===== src/rtl/seg7_scan_display.sv =====
// Multiplexed 4-digit common-anode seven-segment driver.
// The CPU word is double-buffered: load writes a pending register, and the
// displayed word is only replaced when the scan wraps from digit 3 to digit 0,
// so a frame never mixes nibbles from two different words.
module seg7_scan_display #(
    parameter int unsigned REFRESH_DIV = 50000
) (
    input  logic        clk,
    input  logic        reset,
    input  logic [15:0] data_in,
    input  logic        load,
    input  logic        blank_lz,
    input  logic [3:0]  dp_en,
    output logic [3:0]  digit,
    output logic [7:0]  segment,
    output logic [15:0] shown,
    output logic        frame
);

    localparam int unsigned CNT_W = (REFRESH_DIV > 1) ? $clog2(REFRESH_DIV) : 1;
    localparam logic [CNT_W-1:0] CNT_MAX = CNT_W'(REFRESH_DIV - 1);

    // Hex nibble to active-low {g,f,e,d,c,b,a}.
    function automatic logic [6:0] hex7(input logic [3:0] nib);
        logic [6:0] seg;
        case (nib)
            4'h0:    seg = 7'h40;
            4'h1:    seg = 7'h79;
            4'h2:    seg = 7'h24;
            4'h3:    seg = 7'h30;
            4'h4:    seg = 7'h19;
            4'h5:    seg = 7'h12;
            4'h6:    seg = 7'h02;
            4'h7:    seg = 7'h78;
            4'h8:    seg = 7'h00;
            4'h9:    seg = 7'h10;
            4'hA:    seg = 7'h08;
            4'hB:    seg = 7'h03;
            4'hC:    seg = 7'h46;
            4'hD:    seg = 7'h21;
            4'hE:    seg = 7'h06;
            default: seg = 7'h0E;
        endcase
        return seg;
    endfunction

    logic [CNT_W-1:0] r_cnt;
    logic [1:0]       r_idx;
    logic [15:0]      r_pending;
    logic             r_pend_v;
    logic [15:0]      r_shown;
    logic [3:0]       r_digit;
    logic [7:0]       r_segment;
    logic             r_frame;

    logic             w_cnt_last;
    logic             w_wrap;
    logic [3:0]       w_nib;
    logic             w_z3;
    logic             w_z2;
    logic             w_z1;
    logic [3:0]       w_blank;
    logic [3:0]       w_digit_nxt;
    logic [7:0]       w_segment_nxt;

    assign w_cnt_last = (r_cnt == CNT_MAX);
    // Last cycle of the digit-3 slot: the edge that moves idx from 3 to 0.
    assign w_wrap     = w_cnt_last && (r_idx == 2'd3);

    assign w_nib = r_shown[{r_idx, 2'b00} +: 4];

    // A digit is a leading zero only if it and every higher nibble are zero.
    assign w_z3 = (r_shown[15:12] == 4'h0);
    assign w_z2 = (r_shown[11:8] == 4'h0);
    assign w_z1 = (r_shown[7:4] == 4'h0);

    assign w_blank[3] = blank_lz && w_z3;
    assign w_blank[2] = blank_lz && w_z3 && w_z2;
    assign w_blank[1] = blank_lz && w_z3 && w_z2 && w_z1;
    assign w_blank[0] = 1'b0;

    // Next anode/cathode pattern for the slot currently being scanned.
    always_comb begin
        w_digit_nxt   = 4'b1111;
        w_segment_nxt = 8'hFF;
        if (!w_blank[r_idx]) begin
            w_digit_nxt   = ~(4'b0001 << r_idx);
            w_segment_nxt = {~dp_en[r_idx], hex7(w_nib)};
        end
    end

    // Dwell counter and scan index.
    always_ff @(posedge clk or negedge reset) begin
        if (!reset) begin
            r_cnt <= '0;
            r_idx <= 2'd0;
        end else if (w_cnt_last) begin
            r_cnt <= '0;
            r_idx <= r_idx + 2'd1;
        end else begin
            r_cnt <= r_cnt + 1'b1;
        end
    end

    // Pending word; a new load outranks the clear caused by a commit.
    always_ff @(posedge clk or negedge reset) begin
        if (!reset) begin
            r_pending <= 16'h0000;
            r_pend_v  <= 1'b0;
        end else begin
            if (load) begin
                r_pending <= data_in;
                r_pend_v  <= 1'b1;
            end else if (w_wrap) begin
                r_pend_v  <= 1'b0;
            end
        end
    end

    // Commit the pending word at the frame boundary (pre-edge pending value).
    always_ff @(posedge clk or negedge reset) begin
        if (!reset) begin
            r_shown <= 16'h0000;
        end else if (w_wrap && r_pend_v) begin
            r_shown <= r_pending;
        end
    end

    // Registered display outputs and frame strobe.
    always_ff @(posedge clk or negedge reset) begin
        if (!reset) begin
            r_digit   <= 4'b1111;
            r_segment <= 8'hFF;
            r_frame   <= 1'b0;
        end else begin
            r_digit   <= w_digit_nxt;
            r_segment <= w_segment_nxt;
            r_frame   <= w_wrap;
        end
    end

    assign digit   = r_digit;
    assign segment = r_segment;
    assign shown   = r_shown;
    assign frame   = r_frame;

endmodule


===== config.mk =====
export PLATFORM = ihp-sg13g2
export DESIGN_NAME = seg7_scan_display
export DESIGN_NICKNAME = d
export VERILOG_FILES = /design/src/rtl/seg7_scan_display.sv
export SDC_FILE = /design/constraint.sdc
export NUM_CORES = 1
export LEC_CHECK = 0
export BUFFER_PORTS_ARGS = -buffer_cell sg13g2_buf_4
export CAP_MARGIN = 40
export CORE_UTILIZATION = 55
export CTS_BUF_LIST = sg13g2_buf_4 sg13g2_buf_8
export DETAILED_ROUTE_END_ITERATION = 10
export GPL_TIMING_DRIVEN = 1
export PLACE_DENSITY = 0.82
export SYNTH_ARGS = -nofsm -noshare
export SYNTH_HDL_FRONTEND = slang
export SYNTH_SLANG_ARGS = --single-unit

===== constraint.sdc =====
create_clock -name clk -period 2.1 [get_ports clk]
set_input_delay 0.525 -clock clk [delete_from_list [all_inputs] [get_ports clk]]
set_output_delay 0.525 -clock clk [all_outputs]
set_load 0.05 [all_outputs]

==> metrics <==
Pint roughly 2300 uW; Cell variety after synth 31; CTS clk-pin slew, worst paths approximately 0.030 ns; Synth Instances 231; Worst path top cell family by delay simple AND/OR/NAND/NOR gates; startpoint types flip-flop; register area share after synthesis 60.36%; Max-Cap Viols 0; GRT Total Usage around 6.8%; setup TNS 0 ns; CTS tree built; Final Hold Viols 0; total power approximately 2600 uW; PortBufs 52; outcome finished with violations; WL Metal3 3476 um; flops & latches, synth 64; setup violators final 0; Reg2Reg Launch Point r_cnt[0]; Cell Area, Synth just over 5000 um2; clock power share between 30% and 40%; Synth Net Count approximately 260; post-route ant nets 0; Rows 25; Ports 53; global-route wire length before repair about 13000 um; fmax a little under 600 MHz; share of cells above drive strength 1 around 25%; largest net degree at the start of global routing 17; crit path kind flip-flop to flip-flop; Hold Crit Start r_cnt[5]; Crit path required time ~2.3 ns; Vert. Die Dim roughly 130 um; final cell count without fillers approximately 310; Metal2 Wirelength roughly 4100 um; NetSw 340.3 uW; Via-to-Cell Ratio between 5 and 6; Nets 337; Lkg Pwr 0.2251 uW; crit path DAT about 1.9 ns; power per cell area ~410 nW/um2; DR DRC count 0; WHS Path Cells 1; CTS Sinks between 60 and 70; worst hold path type flip-flop to flip-flop; Initial Utilization a little under three fifths; Main synth FF type dfrbpq_1; drt first pass iters 4; antenna violations before repair 0; Root Buffer buf_4; Post-Route WL between 7000 and 8000 um; HPWL after DPL 6109 um; n_taps 0; Hold EP r_cnt[5]; Metal4 WL 182 um; die area ~17000 um2; failing checks max-fanout violations; Seq pwr share a little under two thirds; max-fanout violation count 1; Critical R2R Capture shown[1]; clock buffer depth 2; worst reg2reg path depth 5; placed insts 294; Peak supply drop roughly 2.1 mV; Worst slew margin roughly 84%; WL per Instance approximately 25 um; Placer Congestion about 0.52; Buf+Inv Stages, Crit Path 1; DRT iter0 DRCs 98; Critical Path Sink Type flip-flop; Comb pwr share approximately 2.7%; CP Cell Sequence nand4_1 -> nor4_2 -> and4_1 -> buf_1 -> mux2_2; vias in the first global route approximately 2000; period utilization between 80% and 90%; Crit path largest cell delay around 0.33 ns; synthesized area per cell 22.49 um2; grt ovf 0; Synth Warn # 1; Pins Over Slew Limit 0; Worst R2R Setup Slack 0.39 ns; slowest cell on the critical path and4_1; via count 1822; post-cts sizing count 0; unrepaired setup endpoints after global routing no; peak fanout along the critical path 8; ant diodes 0; H-tree levels 4; worst skew pair latency around 0.32 ns; width of the die 132.2 um; minimum clock period 1.709 ns; fillers 388; Worst-Margin Slew about 0.4 ns; CTS buffer count 17; sw frac roughly an eighth; Clock Skew 0.003571 ns; Hold Buf Count CTS 0; Post-CTS Setup Inserts 0; Syn-to-layout area delta 22.53%; core footprint 9117 um2
## cell usage in the layout (no fill, tap or decap), types with 5 or more instances in the layout
cell type / netlist / layout
or2_1: 5 / 5
buf_8: 1 / 16
dfrbpq_1: 64 / 64
and2_1: 5 / 5
o21ai_1: 5 / 5
buf_1: 5 / 19
xnor2_1: 10 / 10
mux2_2: 6 / 6
buf_4: 0 / 53
nor4_1: 6 / 6
nand2b_1: 6 / 6
a21oi_1: 6 / 6
nand3_1: 5 / 5
mux2_1: 27 / 27
mux4_1: 5 / 5
nand2_1: 12 / 12
inv_1: 21 / 21
nor2_1: 12 / 12
## cell type report
class	count	area (um2)	share of cell area, %
timing repair buffer	71	892.7	14.03
multi-input combinational	138	1831	28.76
clock buffer	17	391.9	6.157
sequential	64	3135	49.26
inverter	21	114.3	1.796
## kinds of logic (layout without fill, tap and decap cells)
group | count (synthesis) | after routing | synth area share, %
simple gates | 67 | 67 | 11.95
flops | 64 | 64 | 60.36
mux | 38 | 38 | 15.40
buf+inv | 29 | 109 | 4.401
compound gates | 19 | 19 | 3.981
xor+xnor | 14 | 14 | 3.912
## sequential cells by signal, indices dropped and copies added (netlist names)
| signal | count |
|---|---|
| r_pend_v | 1 |
| frame | 1 |
| r_pending | 16 |
| r_cnt | 16 |
| r_idx | 2 |
| shown | 16 |
| segment | 8 |
| digit | 4 |
## per-stage QoR
stage	hold slack (ns)	worst slack, ns	utilization (%)	area, um2
4_1_cts	0.2873	0.4112	69.81	6365
2_1_floorplan	0.2605	0.7713	-	5195
6_report	0.2841	0.3905	69.81	6365
3_3_place_gp	0.2765	0.4587	65.51	5973
3_5_place_dp	0.2795	0.4153	65.51	5973
5_1_grt	0.3021	0.2602	69.81	6365
## power by group through the flow
stage,clock network [uW],registers [uW],logic [uW]
finish,874,1660,70.3
global placement,0,1670,70.1
detailed placement,0,1670,71.3
floorplan,0,1670,26.5
CTS,894,1660,71.3
global route,946,1660,77.0
## how the worst max path moves through the flow
| stage | endpoint | depth (start not counted) | start | slack, ns |
|---|---|---|---|---|
| 2_1_floorplan | shown[13] | 6 | r_cnt[0] | 0.77 |
| 3_3_place_gp | shown[0] | 5 | r_cnt[0] | 0.46 |
| 3_5_place_dp | shown[0] | 5 | r_cnt[0] | 0.42 |
| 4_1_cts | shown[1] | 5 | r_cnt[0] | 0.41 |
| 5_1_grt | shown[1] | 5 | r_cnt[0] | 0.26 |
| 6_report | shown[1] | 5 | r_cnt[0] | 0.39 |
## per-layer routing
| metal | vias to the layer above | global-route usage (%) | share of wire [%] |
|---|---|---|---|
| Metal3 | 25 | 10.82 | 45 |
| Metal1 | 1019 | - | - |
| Metal2 | 776 | 16.99 | 53 |
| Metal5 | - | 0 | 0.064 |
| Metal4 | 2 | 0 | 2.3 |
## Yosys cell counts, drive strengths merged, types with 6 or more instances
cell type	count	area share, %
nor4	7	1.7
dfrbpq	64	60
inv	21	2.2
xnor2	10	2.8
nand2	12	1.7
nand2b	6	1.0
buf	8	2.2
a21oi	6	1.0
nor2	12	1.7
mux2	33	12
Power figures use the tool's default switching activity.
